`src/rtl/mem_req_scheduler_pkg.sv`:
```
// Shared state encoding and AXI constants for the L1 memory request scheduler.
package mem_req_pkg;

  typedef enum logic [2:0] {
    ST_IDLE = 3'd0,
    ST_AR   = 3'd1,
    ST_R    = 3'd2,
    ST_AW   = 3'd3,
    ST_W    = 3'd4,
    ST_B    = 3'd5
  } state_t;

  localparam logic [1:0] AXI_RESP_OKAY = 2'b00;
  localparam logic [1:0] BURST_INCR    = 2'b01;
  localparam logic [2:0] SIZE_WORD     = 3'd2;
  localparam logic [3:0] ID_I          = 4'd0;
  localparam logic [3:0] ID_D          = 4'd1;

endpackage

```
`src/rtl/mem_req_scheduler_rr_arb2.sv`:
```
// Two-way round-robin arbiter: on a tie the requester not granted last wins.
module rr_arb2 (
  input  logic       ACLK,
  input  logic       ARESETn,
  input  logic [1:0] req,
  input  logic       upd,
  output logic [1:0] gnt
);

  logic prio_r;  // 1'b0: bit 0 wins a tie, 1'b1: bit 1 wins a tie

  // Grant decode from requests and tie-break pointer
  always_comb begin
    gnt = 2'b00;
    case (req)
      2'b01:   gnt = 2'b01;
      2'b10:   gnt = 2'b10;
      2'b11:   gnt = prio_r ? 2'b10 : 2'b01;
      default: gnt = 2'b00;
    endcase
  end

  // Pointer moves past whichever side was just granted
  always_ff @(posedge ACLK) begin
    if (!ARESETn) begin
      prio_r <= 1'b0;
    end else if (upd && (gnt != 2'b00)) begin
      prio_r <= gnt[0];
    end
  end

endmodule

```
`src/rtl/mem_req_scheduler.sv`:
```
// Shares one AXI master between I-cache refills, D-cache refills and D-cache
// write-throughs; one transaction outstanding, round-robin between I and D.
module mem_req_scheduler
  import mem_req_pkg::*;
#(
  parameter int                ADDR_W     = 32,
  parameter logic [3:0]        REFILL_LEN = 4'd3,
  parameter logic [ADDR_W-1:0] UC_BASE    = 32'h1000_0000,
  parameter logic [ADDR_W-1:0] UC_LIMIT   = 32'h1000_03FF
) (
  input  logic              ACLK,
  input  logic              ARESETn,
  input  logic              i_req,
  input  logic [ADDR_W-1:0] i_addr,
  input  logic              d_rreq,
  input  logic              d_wreq,
  input  logic [ADDR_W-1:0] d_addr,
  input  logic [31:0]       d_wdata,
  input  logic [3:0]        d_wstrb,
  output logic              i_rvalid,
  output logic              d_rvalid,
  output logic [31:0]       rdata,
  output logic              i_done,
  output logic              d_done,
  output logic              err,
  output logic [3:0]        ARID,
  output logic [ADDR_W-1:0] ARADDR,
  output logic [3:0]        ARLEN,
  output logic [2:0]        ARSIZE,
  output logic [1:0]        ARBURST,
  output logic              ARVALID,
  input  logic              ARREADY,
  input  logic [3:0]        RID,
  input  logic [31:0]       RDATA,
  input  logic [1:0]        RRESP,
  input  logic              RLAST,
  input  logic              RVALID,
  output logic              RREADY,
  output logic [3:0]        AWID,
  output logic [ADDR_W-1:0] AWADDR,
  output logic [3:0]        AWLEN,
  output logic [2:0]        AWSIZE,
  output logic [1:0]        AWBURST,
  output logic              AWVALID,
  input  logic              AWREADY,
  output logic [31:0]       WDATA,
  output logic [3:0]        WSTRB,
  output logic              WLAST,
  output logic              WVALID,
  input  logic              WREADY,
  input  logic [3:0]        BID,
  input  logic [1:0]        BRESP,
  input  logic              BVALID,
  output logic              BREADY
);

  function automatic logic in_uc_window(input logic [ADDR_W-1:0] addr);
    return (addr >= UC_BASE) && (addr <= UC_LIMIT);
  endfunction

  state_t            state_r;
  logic [ADDR_W-1:0] addr_r;
  logic [31:0]       wdata_r;
  logic [3:0]        wstrb_r;
  logic [3:0]        arlen_r;
  logic              sel_d_r;
  logic              rerr_r;
  logic [31:0]       rdata_r;
  logic              i_rvalid_r;
  logic              d_rvalid_r;
  logic              i_done_r;
  logic              d_done_r;
  logic              err_r;
  logic [1:0]        req_s;
  logic [1:0]        gnt_s;
  logic              idle_ok_s;
  logic              unused_s;

  assign req_s     = {d_rreq | d_wreq, i_req};
  // Requesters see done one cycle before they can drop req, so hold off a re-grant then
  assign idle_ok_s = (state_r == ST_IDLE) && !(i_done_r || d_done_r);
  assign unused_s  = ^{RID, BID};

  rr_arb2 u_arb (
    .ACLK    (ACLK),
    .ARESETn (ARESETn),
    .req     (req_s),
    .upd     (idle_ok_s),
    .gnt     (gnt_s)
  );

  // Transaction FSM, request latches and registered response signals
  always_ff @(posedge ACLK) begin
    if (!ARESETn) begin
      state_r    <= ST_IDLE;
      addr_r     <= '0;
      wdata_r    <= 32'h0;
      wstrb_r    <= 4'h0;
      arlen_r    <= 4'd0;
      sel_d_r    <= 1'b0;
      rerr_r     <= 1'b0;
      rdata_r    <= 32'h0;
      i_rvalid_r <= 1'b0;
      d_rvalid_r <= 1'b0;
      i_done_r   <= 1'b0;
      d_done_r   <= 1'b0;
      err_r      <= 1'b0;
    end else begin
      i_rvalid_r <= 1'b0;
      d_rvalid_r <= 1'b0;
      i_done_r   <= 1'b0;
      d_done_r   <= 1'b0;
      err_r      <= 1'b0;
      case (state_r)
        ST_IDLE: begin
          if (idle_ok_s && (gnt_s != 2'b00)) begin
            rerr_r <= 1'b0;
            if (gnt_s[1]) begin
              sel_d_r <= 1'b1;
              addr_r  <= d_addr;
              wdata_r <= d_wdata;
              wstrb_r <= d_wstrb;
              arlen_r <= (d_rreq && in_uc_window(d_addr)) ? 4'd0 : REFILL_LEN;
              // Read wins when both D strobes are (illegally) high
              state_r <= d_rreq ? ST_AR : ST_AW;
            end else begin
              sel_d_r <= 1'b0;
              addr_r  <= i_addr;
              arlen_r <= REFILL_LEN;
              state_r <= ST_AR;
            end
          end
        end
        ST_AR: begin
          if (ARREADY) state_r <= ST_R;
        end
        ST_R: begin
          if (RVALID) begin
            rdata_r    <= RDATA;
            i_rvalid_r <= !sel_d_r;
            d_rvalid_r <= sel_d_r;
            if (RLAST) begin
              i_done_r <= !sel_d_r;
              d_done_r <= sel_d_r;
              err_r    <= rerr_r || (RRESP != AXI_RESP_OKAY);
              state_r  <= ST_IDLE;
            end else begin
              rerr_r <= rerr_r || (RRESP != AXI_RESP_OKAY);
            end
          end
        end
        ST_AW: begin
          if (AWREADY) state_r <= ST_W;
        end
        ST_W: begin
          if (WREADY) state_r <= ST_B;
        end
        ST_B: begin
          if (BVALID) begin
            d_done_r <= 1'b1;
            err_r    <= (BRESP != AXI_RESP_OKAY);
            state_r  <= ST_IDLE;
          end
        end
        default: state_r <= ST_IDLE;
      endcase
    end
  end

  // Channel handshakes decoded from the registered state
  always_comb begin
    ARVALID = 1'b0;
    RREADY  = 1'b0;
    AWVALID = 1'b0;
    WVALID  = 1'b0;
    WLAST   = 1'b0;
    BREADY  = 1'b0;
    case (state_r)
      ST_AR:   ARVALID = 1'b1;
      ST_R:    RREADY  = 1'b1;
      ST_AW:   AWVALID = 1'b1;
      ST_W: begin
        WVALID = 1'b1;
        WLAST  = 1'b1;
      end
      ST_B:    BREADY  = 1'b1;
      default: ARVALID = 1'b0;
    endcase
  end

  assign ARID     = sel_d_r ? ID_D : ID_I;
  assign ARADDR   = addr_r;
  assign ARLEN    = arlen_r;
  assign ARSIZE   = SIZE_WORD;
  assign ARBURST  = BURST_INCR;
  assign AWID     = ID_D;
  assign AWADDR   = addr_r;
  assign AWLEN    = 4'd0;
  assign AWSIZE   = SIZE_WORD;
  assign AWBURST  = BURST_INCR;
  assign WDATA    = wdata_r;
  assign WSTRB    = wstrb_r;
  assign rdata    = rdata_r;
  assign i_rvalid = i_rvalid_r;
  assign d_rvalid = d_rvalid_r;
  assign i_done   = i_done_r;
  assign d_done   = d_done_r;
  assign err      = err_r;

endmodule

```
`config.mk`:
```
export PLATFORM = asap7
export DESIGN_NAME = mem_req_scheduler
export DESIGN_NICKNAME = d
export VERILOG_FILES = /design/src/rtl/mem_req_scheduler_pkg.sv /design/src/rtl/mem_req_scheduler_rr_arb2.sv /design/src/rtl/mem_req_scheduler.sv
export SDC_FILE = /design/constraint.sdc
export NUM_CORES = 1
export LEC_CHECK = 0
export BUFFER_PORTS_ARGS = -buffer_cell BUFx2_ASAP7_75t_R
export CORE_MARGIN = 1
export CORE_UTILIZATION = 45
export CORNER = BC
export CTS_BUF_LIST = BUFx8_ASAP7_75t_R BUFx16f_ASAP7_75t_R
export CTS_CLUSTER_DIAMETER = 15
export CTS_CLUSTER_SIZE = 14
export DETAILED_ROUTE_END_ITERATION = 8
export PLACE_DENSITY_LB_ADDON = 0.08
export SYNTH_ARGS = -nofsm -noshare
export SYNTH_HDL_FRONTEND = slang
export SYNTH_SLANG_ARGS = --single-unit
```
`constraint.sdc`:
```
# times in ps, capacitances in fF
create_clock -name ACLK -period 267 [get_ports ACLK]
set_clock_uncertainty 5 [all_clocks]
set_input_delay 13.35 -clock ACLK [delete_from_list [all_inputs] [get_ports ACLK]]
set_output_delay 13.35 -clock ACLK [all_outputs]
set_load 2 [all_outputs]
```
; Word-level counts from Yosys, hierarchy flattened
; Index checks and enable logic that the tools add are counted.
[word_totals]
regBits = 115
output_inout_bits = 169
[classes]
n_lt_le_gt_ge = 2
eq_ne = 16
n_mux = 34
bitwise_logic = 1
n_reduce_logical = 20
[ops]
columns = op, count
row1 = "32-bit by 29-bit greater-or-equal comparator with 1-bit output, second input constant", 1
row2 = "32-bit by 29-bit less-or-equal comparator with 1-bit output, second input constant", 1
row3 = 32-bit two-way mux, 1
row4 = 3-bit two-way mux, 7
row5 = 3-bit one-hot mux with 6 select lines, 1
row6 = 1-bit two-way mux, 16
row7 = "2-bit != test, second input constant", 7
row8 = 2-bit two-way mux, 5
row9 = 4-bit AND reduction, 2
row10 = 2-bit nonzero test, 4
row11 = 7-bit AND reduction, 1
row12 = "3-bit by 2-bit equality test with 1-bit output, second input constant", 2
row13 = "3-bit equality test, second input constant", 2
row14 = 1-bit one-hot mux with 2 select lines, 3
row15 = 2-bit one-hot mux with 3 select lines, 1
row16 = 3-bit AND reduction, 2
row17 = "2-bit equality test, second input constant", 2
row18 = 1-bit logical AND, 4
row19 = 2-bit AND reduction, 2
row20 = "3-bit by 1-bit equality test with 1-bit output, second input constant", 1
row21 = 3-bit logical NOT, 1
row22 = "2-bit by 1-bit equality test with 1-bit output, second input constant", 1
row23 = 1-bit logical NOT, 2
row24 = 1-bit logical OR, 2
row25 = other kinds (2), 2

; Depth between registers and ports, before layout
; Gate-level depths: netlist of the first run.
[logic_depth]
word_depth = 7
ltp_mapped = 7
mapped_depth_nobuf = 5

; Modules after synthesis
; From an unflattened synthesis of the first run, not the netlist that was laid out.
[unflattened]
cells_unflattened = 671
area_unflattened_um2 = 79.184
[by_module_without_submodules]
columns = module, n_inst, cells_per_inst, area_each_um2, seq_area_each_um2
row1 = mem_req_scheduler, 1, 664, 78.324, 32.368
row2 = rr_arb2, 1, 7, 0.860, 0.292

; Least setup slack after synthesis of the first run
; No wires, ideal clock.
[synth_timing]
path_type = register -> register
startpoint = reg state_r[1]
endpoint = reg wdata_r[10], in the netlist WDATA[10]
arrival_time_ps = 178.4
t_required_ps = 251.9
path_slack_ps = 73.5
stages_incl_launch_ff = 8
synth_period_minus_slack_ps = 193.5
cell_sequence = DFFHQNx1 -> AND2x2 -> AND4x1 -> BUFx3 -> NAND2x1 -> BUFx3 -> BUFx4f -> OA211x2
[synth_between]
elab_chain_len = 4
[synth_lines]
columns = item, line
row1 = start: declaration, mem_req_scheduler.sv:61  ; state_t state_r;
row2 = start signal: assignment, mem_req_scheduler.sv:125  ; state_r <= d_rreq ? ST_AR : ST_AW;
row3 = 3-bit logical NOT (*), "mem_req_scheduler.sv:81, mem_req_scheduler.sv:114"
row4 = 1-bit logical AND, mem_req_scheduler.sv:81  ; assign idle_ok_s = (state_r == ST_IDLE) && !(i_done_r || d_done_r);
row5 = 1-bit logical AND, mem_req_scheduler.sv:116  ; if (idle_ok_s && (gnt_s != 2'b00)) begin
row6 = 3-bit AND reduction (no line) (*), -
row7 = end signal: assignment, mem_req_scheduler.sv:121  ; wdata_r <= d_wdata;
row8 = end: declaration, mem_req_scheduler.sv:63  ; logic [31:0] wdata_r;
; Mark *: on every way between the ends. The rest lies on a longest branch, timed or not.
; A chain may end at the register's enable or synchronous reset.

; Final worst setup path of the first run
[layout_timing]
startpoint = reg state_r[1]
endpoint = reg wdata_r[24], in the netlist WDATA[24]
; The elaborated chain is that of the path after synthesis.

==> metrics.md, run 1 <==
| Metric | Value |
|---|---|
| Std-Cell Core Area | `170 um2` |
| Antenna cells | `0` |
| Sequential power share | `33.9%` |
| Synth top area cells | `DFFHQNx1 (42%), OA211x2 (16%), AO21x1 (15%)` |
| Sw frac | `34.3%` |
| Unrepaired setup endpoints after global routing | `false` |
| First-pass GRT wire length | `3490 um` |
| CTS resizes | `0` |
| Wire per inst | `1.93 um` |
| Total Power | `3.04 mW` |
| Setup Viol. Count Final | `0` |
| Placed instance count | `977` |
| Share of post-route cells with drive strength above 1 | `60.5%` |
| CTS buffer count | `9` |
| Syn avg cell area | `0.117 um2` |
| Relative slew slack | `49.8%` |
| H-tree levels | `3` |
| Leak pwr | `68.4 nW` |
| Final WL | `2260 um` |
| I/O pin count | `324` |
| Critical Path RT | `302 ps` |
| Pre-antenna DRT Iters | `4` |
| Peak supply drop | `9.32 mV` |
| Die Wd | `15.2 um` |
| Remaining DRCs | `0` |
| Slew Viols, Final | `0` |
| Synth Instances | `667` |
| Outcome | `complete, no violations` |
| DR iter-0 viols | `151` |
| Combinational share of power | `51.3%` |
| Routability cong. | `0.580` |
| Critical path data arrival time | `260 ps` |
| # hold bufs at CTS | `174` |
| Synth top area share | `41.7%` |
| Worst setup EP type | `flop` |
| Via density | `6.42` |
| Clk pwr share | `14.7%` |
| Syn. warnings | `1` |
| M2 wire length | `777 um` |
| Clk sink count | `112` |
| Switching power | `1.04 mW` |
| Post-DP HPWL | `1630 um` |
| Critical path class | `reg -> reg` |
| Setup_tns | `0 ps` |
| GR Util All Layers | `11.6%` |
| Port Buffers | `292` |
| Antenna Nets Post-Route | `0` |
| Worst setup SP type | `flop` |
| Core Util, Final | `65.6%` |
| Die Y | `15.2 um` |
| M3 wire len | `1020 um` |
| Final #Nets | `1221` |
| FMAX | `4430 MHz` |
| Clock Tree Root | `BUFx8` |
| Initial Util | `46.0%` |
| Overflow after GRT | `0` |
| Fin crit share | `84.5%` |
| TritonCTS clock tree | `built` |
| Vias | `7488` |
| Slew at the pin closest to its max-slew limit | `161 ps` |
| Die Area | `231 um2` |
| Max clock buf depth | `2` |
| Postcts setup bufs | `0` |
| Largest fanout on the critical path | `20` |
| Max-cap viol count | `0` |
| Fin crit period | `226 ps` |
| Largest net degree at the start of global routing | `55` |
| Internal | `2.00 mW` |
| Rows | `48` |
| Vias in the first global route | `7488` |
| Synth unique cells | `21` |
| Skew-Pair Late Insertion Delay | `42 ps` |
| M4 wire len | `270 um` |
| Hold Crit Class | `in -> reg` |
| Post-Syn Area | `78.3 um2` |
| Pwr Density | `27300 nW/um2` |
| Worst-path clk slew | `15 ps` |
| Register bit total from synthesis | `112` |
| Post-Layout Cell Count | `1167` |
| Hold Slack | `4.62 ps` |
| Largest area contributor in the netlist | `DFFHQNx1` |
| Sequential area share after synthesis | `41.7%` |
| Area Overhead vs Synth | `42.6%` |
| Hold Vio Cnt, Final | `0` |
[worst max-delay path, cell delays in order, from the launching register on]
cell and delay (ps):
DFFHQNx1 55, AND2x2 22, AND4x2 41, BUFx3 26
NAND2x1 13, BUFx3 28, OA211x2 29
[cell type report]
| type | count | area [um2] |
|---|---|---|
| multi-input combinational | 328 | 32.3 |
| clock buffer | 12 | 2.25 |
| timing repair buffer | 478 | 35.3 |
| clock inverter | 4 | 0.292 |
| inverter | 114 | 4.99 |
| tie | 23 | 1.01 |
| tap | 96 | 2.80 |
| sequential | 112 | 32.7 |
| fill | 910 | 58.5 |
[cell usage in the layout (no fill, tap or decap)]
cell      Yosys  final
OA211x2     104    104
OA222x2       1      1
OAI21x1       2      2
BUFx6f        0      5
AND3x1       11     11
AO32x1        3      3
BUFx16f       0      1
BUFx3         3      7
INVx1       114    115
DFFHQNx1    112    112
TIELOx1       1     18
BUFx8         0     11
AND2x2       43     43
OR3x1         4      4
AO21x1      135    135
OR5x1         2      2
INVx6         0      1
NOR2x1        1      1
OA21x2        6      6
INVx3         0      1
BUFx2       105    466
OR4x1         8      8
AND4x1        2      1
INVx2         0      1
TIEHIx1       1      5
AND4x2        0      1
NAND2x1       6      6
[synth_stat cells]
| master | instances |
|---|---|
| AND2x2 | 43 |
| AND3x1 | 11 |
| AND4x1 | 2 |
| AO21x1 | 135 |
| AO32x1 | 3 |
| BUFx2 | 105 |
| BUFx3 | 3 |
| BUFx4f | 3 |
| DFFHQNx1 | 112 |
| INVx1 | 114 |
| NAND2x1 | 6 |
| NOR2x1 | 1 |
| OA211x2 | 104 |
| OA21x2 | 6 |
| OA222x2 | 1 |
| OAI21x1 | 2 |
| OR3x1 | 4 |
| OR4x1 | 8 |
| OR5x1 | 2 |
| TIEHIx1 | 1 |
| TIELOx1 | 1 |
[final timing paths]
| kind | cells after the start | from | endpoint | slack, ps |
|---|---|---|---|---|
| max | 6 | state_r[1] | WDATA[24] | 41 |
| min | 3 | RRESP[0] | rerr_r | 5 |
| max reg2reg | 6 | state_r[1] | WDATA[24] | 41 |
| min reg2reg | 1 | sel_d_r | i_rvalid | 41 |
[sequential cells by signal, indices dropped and copies added (netlist names)]
signal        count
rerr_r            1
rdata            32
i_done            1
WDATA            32
d_done            1
i_rvalid          1
err               1
d_rvalid          1
ARLEN             1
WSTRB             4
u_arb.prio_r      1
state_r           3
ARADDR           32
sel_d_r           1
[cells by family after synthesis]
logic type	after synthesis	synth area share [%]
compound gates	251	32.3
buf+inv	225	16.9
flops	112	41.7
simple gates	77	8.87
other cells	2	0.112
[power by group through the flow]
| stage | Sequential, mW | Combinational (mW) | Clock [mW] |
|---|---|---|---|
| 6_report | 1.03 | 1.56 | 0.448 |
| 5_1_grt | 1.04 | 1.63 | 0.467 |
| 4_1_cts | 1.03 | 1.56 | 0.453 |
| 3_5_place_dp | 1.06 | 1.50 | 0 |
| 3_3_place_gp | 1.06 | 1.49 | 0 |
| 2_1_floorplan | 1.05 | 1.18 | 0 |
[stage by stage]
step / instance area (um2) / setup slack [ps]
finish: 112 / 41.4
floorplan: 79.2 / 73.5
global route: 112 / 33.7
detailed placement: 96.3 / 37.6
global placement: 96.3 / 39.9
CTS: 112 / 42.4
[layer usage]
| metal | global-route usage, % | vias to the layer above | share of wire [%] |
|---|---|---|---|
| M7 | 0 | - | 0 |
| M1 | - | 2957 | - |
| M2 | 24.2 | 3768 | 34 |
| M6 | 0 | 0 | 0 |
| M3 | 22.5 | 582 | 45 |
| M4 | 4.59 | 181 | 12 |
| M5 | 5.94 | 0 | 8.2 |
No activity file was read; power rests on OpenSTA's default activity.
==> run 2, diff against run 1 <==
Clock period 267 ps to 212 ps, I/O delays scaled along.
==> metrics.md, run 2 (synthesis gave the netlist of run 1 again) <==
| Metric | Value |
|---|---|
| Post-DP HPWL | `1660 um (was 1630 um)` |
| Total Power | `3.79 mW (was 3.04 mW)` |
| Switching power | `1.32 mW (was 1.04 mW)` |
| Top sig layer | `M5 (unchanged)` |
| CTS buffer count | `9 (unchanged)` |
| Remaining DRCs | `0 (unchanged)` |
| Antenna cells | `0 (unchanged)` |
| Layout fillers | `895 (was 910)` |
| Worst-path clk slew | `15 ps (about the same)` |
| DR iter-0 viols | `168 (was 151)` |
| Most frequent cells in the layout | `BUFx2 (469), AO21x1 (135), INVx1 (115) (was BUFx2 (466), AO21x1 (135), INVx1 (115))` |
| Share of post-route cells with drive strength above 1 | `61.0% (was 60.5%)` |
| First-pass GRT wire length | `3560 um (was 3490 um)` |
| Slowest-stage cell, CP | `DFFHQNx1 (unchanged)` |
| Slowest stage delay, CP | `39 ps (was 55 ps)` |
| Initial Util | `46.0% (unchanged)` |
| Sw frac | `34.9% (was 34.3%)` |
| Skew-Pair Late Insertion Delay | `42 ps (about the same)` |
| FMAX | `4850 MHz` |
| GR Util All Layers | `11.9% (was 11.6%)` |
| Wire per inst | `1.96 um (was 1.93 um)` |
| Largest fanout on the critical path | `33 (was 20)` |
| Critical Path RT | `196 ps (was 302 ps)` |
| Max-cap viol count | `0 (unchanged)` |
| Die Wd | `15.2 um (unchanged)` |
| Area Overhead vs Synth | `43.6% (was 42.6%)` |
| Crit-path cells | `BUFx3 -> INVx2 -> AND3x4 -> BUFx10 -> BUFx2 (was AND2x2 -> AND4x2 -> BUFx3 -> NAND2x1 -> BUFx3 -> OA211x2)` |
| Setup_tns | `0 ps (unchanged)` |
| H-tree levels | `3 (unchanged)` |
| M4 wire len | `274 um (was 270 um)` |
| I/O pin count | `324 (unchanged)` |
| Hold Crit Class | `in -> reg (unchanged)` |
| Internal | `2.47 mW (was 2.00 mW)` |
| Die Y | `15.2 um (unchanged)` |
| Rows | `48 (unchanged)` |
| Clk pwr share | `12.7% (was 14.7%)` |
| Vias in the first global route | `7577 (was 7488)` |
| M3 wire len | `1070 um (was 1020 um)` |
| Relative slew slack | `72.5% (was 49.8%)` |
| Combinational share of power | `53.2% (was 51.3%)` |
| Routability cong. | `0.567 (was 0.580)` |
| Port Buffers | `292 (unchanged)` |
| Final #Nets | `1233 (was 1221)` |
| Largest net degree at the start of global routing | `35 (was 55)` |
| Peak supply drop | `8.42 mV (was 9.32 mV)` |
| Hold Vio Cnt, Final | `0 (unchanged)` |
| Slew at the pin closest to its max-slew limit | `88.0 ps (was 161 ps)` |
| TritonCTS clock tree | `built (unchanged)` |
| Std-Cell Core Area | `170 um2 (unchanged)` |
| Pre-antenna DRT Iters | `4 (unchanged)` |
| Max clock buf depth | `2 (unchanged)` |
| Worst setup SP type | `flop (unchanged)` |
| Via density | `6.48 (was 6.42)` |
| Worst setup EP type | `output pin (was flop)` |
| Overflow after GRT | `0 (unchanged)` |
| Multi-input gate area | `32.4 um2 (was 32.3 um2)` |
| Clock Tree Root | `BUFx8 (unchanged)` |
| Outcome | `complete, no violations (unchanged)` |
| Sequential power share | `34.1% (was 33.9%)` |
| Die Area | `231 um2 (unchanged)` |
| Clk sink count | `112 (unchanged)` |
| Unrepaired setup endpoints after global routing | `false (unchanged)` |
| Slew Viols, Final | `0 (unchanged)` |
| Pwr Density | `33700 nW/um2 (was 27300 nW/um2)` |
| Antenna Nets Post-Route | `0 (unchanged)` |
| Leak pwr | `69.1 nW (was 68.4 nW)` |
| Critical path data arrival time | `191 ps (was 260 ps)` |
| Postcts setup bufs | `0 (unchanged)` |
| Fin crit share | `97.3%` |
| FF+latch area | `32.7 um2 (unchanged)` |
| Fin crit period | `206 ps` |
| Setup Viol. Count Final | `0 (unchanged)` |
| M2 wire length | `786 um (was 777 um)` |
| Vias | `7642 (was 7488)` |
| Critical path class | `reg -> out (was reg -> reg)` |
| Commonest non-fill, non-tap cell in the layout | `BUFx2 (unchanged)` |
| Final WL | `2310 um (was 2260 um)` |
[run 2: critical path: cells and delay by family (launching register included)]
kind / cells / cell delay [ps]
flops: 1 / 39
simple gates: 1 / 24
buf+inv: 4 / 75
[run 2: final timing paths]
check,depth (start not counted),end,from,slack [ps]
worst max register to register,6,u_arb.prio_r,state_r[0],16
worst min register to register,1,i_rvalid,sel_d_r,40
worst min-delay path,4,d_done,BVALID,1
worst max-delay path,5,RREADY,state_r[1],6
[run 2: final cells by class]
class / instances / area share, %
well taps: 96 / 2.49
multi-input cells: 328 / 28.8
clock buffers: 9 / 1.40
tie cells: 23 / 0.896
flip-flops and latches: 112 / 29.1
clock inverters: 7 / 0.428
inverters: 114 / 4.45
repair buffers: 490 / 32.4
[run 2: power by group through the flow]
stage	clock network, mW	registers, mW	logic (mW)
5_1_grt	0.509	1.30	2.10
3_5_place_dp	0	1.32	1.92
4_1_cts	0.488	1.29	2.01
2_1_floorplan	0	1.32	1.49
3_3_place_gp	0	1.32	1.91
6_report	0.482	1.29	2.01
[run 2: per-layer routing]
layer / vias to the layer above / track usage [%]
M7: - / 0
M6: 0 / 0
M5: 0 / 5.67
M4: 187 / 4.52
M3: 583 / 23.4
M2: 3891 / 24.6
M1: 2981 / -
[run 2: repair_timing]
| item | CTS | global route |
|---|---|---|
| endpoints found under the setup margin | 1 | 1 |
| hold buffers | 177 | 0 |
| resized for setup | 2 | 2 |
| hold endpoints to repair | 107 | 0 |
[run 2: metrics by stage]
step	hold WS (ps)	setup slack [ps]	utilization [%]	cells	area (um2)
final	1.45	5.81	66.1	1179	112
after global routing	0.300	4.50	66.1	1179	112
after CTS	0.229	4.42	66.0	1179	112
after detailed placement	26.7	14.0	57.2	986	97.2
after global placement	26.1	16.6	57.2	986	97.2
after floorplan	8.55	18.5	-	688	79.2
==> run 3, diff against run 2 <==
Settings changed: SETUP_SLACK_MARGIN set to 30.0.
==> metrics.md, run 3 (synthesis gave the netlist of run 1 again) <==
| Metric | Value |
|---|---|
| Most frequent cells in the layout | `BUFx2 (467), AO21x1 (135), INVx1 (112) (was BUFx2 (469), AO21x1 (135), INVx1 (115))` |
| FMAX | `5320 MHz (was 4850 MHz)` |
| Worst setup SP type | `flop (unchanged)` |
| Overflow after GRT | `0 (unchanged)` |
| Layout fillers | `948 (was 895)` |
| Fin crit share | `88.7% (was 97.3%)` |
| TritonCTS clock tree | `built (unchanged)` |
| GR Util All Layers | `12.2% (was 11.9%)` |
| Port Buffers | `292 (unchanged)` |
| First-pass GRT wire length | `3620 um (was 3560 um)` |
| Worst hold start | `d_wreq (was BVALID)` |
| R2r setup slk | `24 ps (was 16 ps)` |
| Via density | `6.47 (was 6.48)` |
| Crit. Startpoint | `state_r[0] (was state_r[1])` |
| Unrepaired setup endpoints after global routing | `true (was false)` |
| Crit-path cells | `AND2x4 -> AND4x2 -> BUFx6f -> NAND2x2 -> BUFx6f -> OA211x2 (was BUFx3 -> INVx2 -> AND3x4 -> BUFx10 -> BUFx2)` |
| RR Startpoint | `state_r[0] (unchanged)` |
| Slew Viols, Final | `0 (unchanged)` |
| Hold Slack | `2.23 ps (was 1.45 ps)` |
| Post-DP HPWL | `1650 um (was 1660 um)` |
| Remaining DRCs | `0 (unchanged)` |
| Cell mode on critical path | `BUFx6f` |
| Outcome | `complete, no violations (unchanged)` |
| Clock Tree Root | `BUFx8 (unchanged)` |
| Critical path class | `reg -> reg (was reg -> out)` |
| Reg-to-Reg End | `ARADDR[14] (was u_arb.prio_r)` |
| Hold Crit Class | `in -> reg (unchanged)` |
| Peak supply drop | `8.24 mV (was 8.42 mV)` |
| Worst setup EP type | `flop (was output pin)` |
| Clk sink count | `112 (unchanged)` |
| Pwr Density | `35000 nW/um2 (was 33700 nW/um2)` |
| Pre-antenna DRT Iters | `4 (unchanged)` |
| Antenna Nets Post-Route | `0 (unchanged)` |
| Largest fanout on the critical path | `10 (was 33)` |
| Wire per inst | `1.99 um (was 1.96 um)` |
| Hold Vio Cnt, Final | `0 (unchanged)` |
| Final #Nets | `1250 (was 1233)` |
| Setup_tns | `0 ps (unchanged)` |
| Slowest-stage cell, CP | `DFFHQNx1 (unchanged)` |
| Fin crit period | `188 ps (was 206 ps)` |
| Skew-Pair Late Insertion Delay | `43 ps (was 42 ps)` |
| R2r worst-path depth | `6 (unchanged)` |
| Largest net degree at the start of global routing | `52 (was 35)` |
| Die Y | `15.2 um (unchanged)` |
| DR iter-0 viols | `172 (was 168)` |
| Hold Crit Endpoint | `u_arb.prio_r (was d_done)` |
| Place WS | `10.7 ps (was 14.0 ps)` |
| Relative slew slack | `75.4% (was 72.5%)` |
| Final WL | `2380 um (was 2310 um)` |
| H-tree levels | `3 (unchanged)` |
| Antenna cells | `0 (unchanged)` |
| WP buf/inv | `2 (was 4)` |
| Hold Path Depth | `4 (unchanged)` |
| Multi-input gate area | `32.7 um2 (was 32.4 um2)` |
| Std-Cell Core Area | `170 um2 (unchanged)` |
| Crit path max-delay family | `simple AND/OR/NAND/NOR gates (was buffers and inverters)` |
| Slew at the pin closest to its max-slew limit | `78.6 ps (was 88.0 ps)` |
| Routability cong. | `0.553 (was 0.567)` |
| CTS buffer count | `9 (unchanged)` |
| Rows | `48 (unchanged)` |
| FF+latch area | `32.7 um2 (about the same)` |
| Die Area | `231 um2 (unchanged)` |
| Critical path data arrival time | `223 ps (was 191 ps)` |
| Leak pwr | `73.4 nW (was 69.1 nW)` |
| Share of post-route cells with drive strength above 1 | `62.3% (was 61.0%)` |
| Max clock buf depth | `2 (unchanged)` |
| Die Wd | `15.2 um (unchanged)` |
| Setup Viol. Count Final | `0 (unchanged)` |
| Slowest stage delay, CP | `48 ps (was 39 ps)` |
| Initial Util | `46.0% (unchanged)` |
| Final WS setup | `23.9 ps (was 5.81 ps)` |
| Max-cap viol count | `0 (unchanged)` |
| Commonest non-fill, non-tap cell in the layout | `BUFx2 (unchanged)` |
| Vias in the first global route | `7793 (was 7577)` |
| I/O pin count | `324 (unchanged)` |
| Worst-path clk slew | `15 ps (about the same)` |
| Area Overhead vs Synth | `47.9% (was 43.6%)` |
| Vias | `7738 (was 7642)` |
| Critical Path RT | `247 ps (was 196 ps)` |
[run 3: cell types whose count changed in the layout (fill, tap and decap cells not counted), moves of 3 or more]
cell     change
BUFx6f       +9
BUFx4f       +4
BUFx12f      +3
INVx1        -3
NAND2x1      -3
NAND2x2      +3
[run 3: through the flow]
stage	cells	cell area [um2]	util (%)	total power [mW]
after floorplan	688	79.4	-	2.83
after global placement	983	97.1	57.1	3.23
after detailed placement	983	97.1	57.1	3.25
after CTS	1191	115	67.5	4.01
after global routing	1196	116	68.1	4.17
final	1196	116	68.1	4.05
[run 3: area by class of cell]
| cell class | instances | share of cell area, % |
|---|---|---|
| tap | 96 | 2.42 |
| inverter | 114 | 4.38 |
| clock inverter | 5 | 0.315 |
| clock buffer | 11 | 1.66 |
| sequential | 112 | 28.2 |
| multi-input combinational | 328 | 28.2 |
| timing repair buffer | 507 | 33.9 |
| tie | 23 | 0.869 |
[run 3: per-layer routing]
layer	wire length [um]	vias to the layer above	GRT usage [%]
M5	195	0	6.37
M3	1120	600	24.7
M1	-	3015	-
M7	0	-	0
M2	797	3926	24.2
M4	268	197	4.40
M6	0	0	0
[run 3: how the worst max path moves through the flow]
stage	endpoint	slack (ps)	cells past startpoint
after detailed placement	ARADDR[14]	11	5
after CTS	RREADY	29	5
final	ARADDR[14]	24	6
after floorplan	WDATA[10]	24	7
after global routing	ARADDR[2]	20	6
after global placement	ARADDR[16]	14	5
[run 3: power by group]
| group | total (mW) | switching, mW | internal [mW] |
|---|---|---|---|
| sequential | 1.30 | 0.0737 | 1.22 |
| clock | 0.524 | 0.278 | 0.247 |
| combinational | 2.23 | 1.04 | 1.19 |
[run 3: tightest hold or removal path: stages]
cell and delay (ps):
BUFx2 14, OA21x2 16, NOR2x1 5, OA21x2 15
[run 3: timing repair]
action                                  in CTS  in global routing
setup buffers                               12                  3
hold buffers                               176                  0
gates cloned                                 4                  2
endpoints found under the setup margin     100                112
pin swaps                                    3                  2
resized for setup                           28                 15
hold endpoints to repair                   105                  0
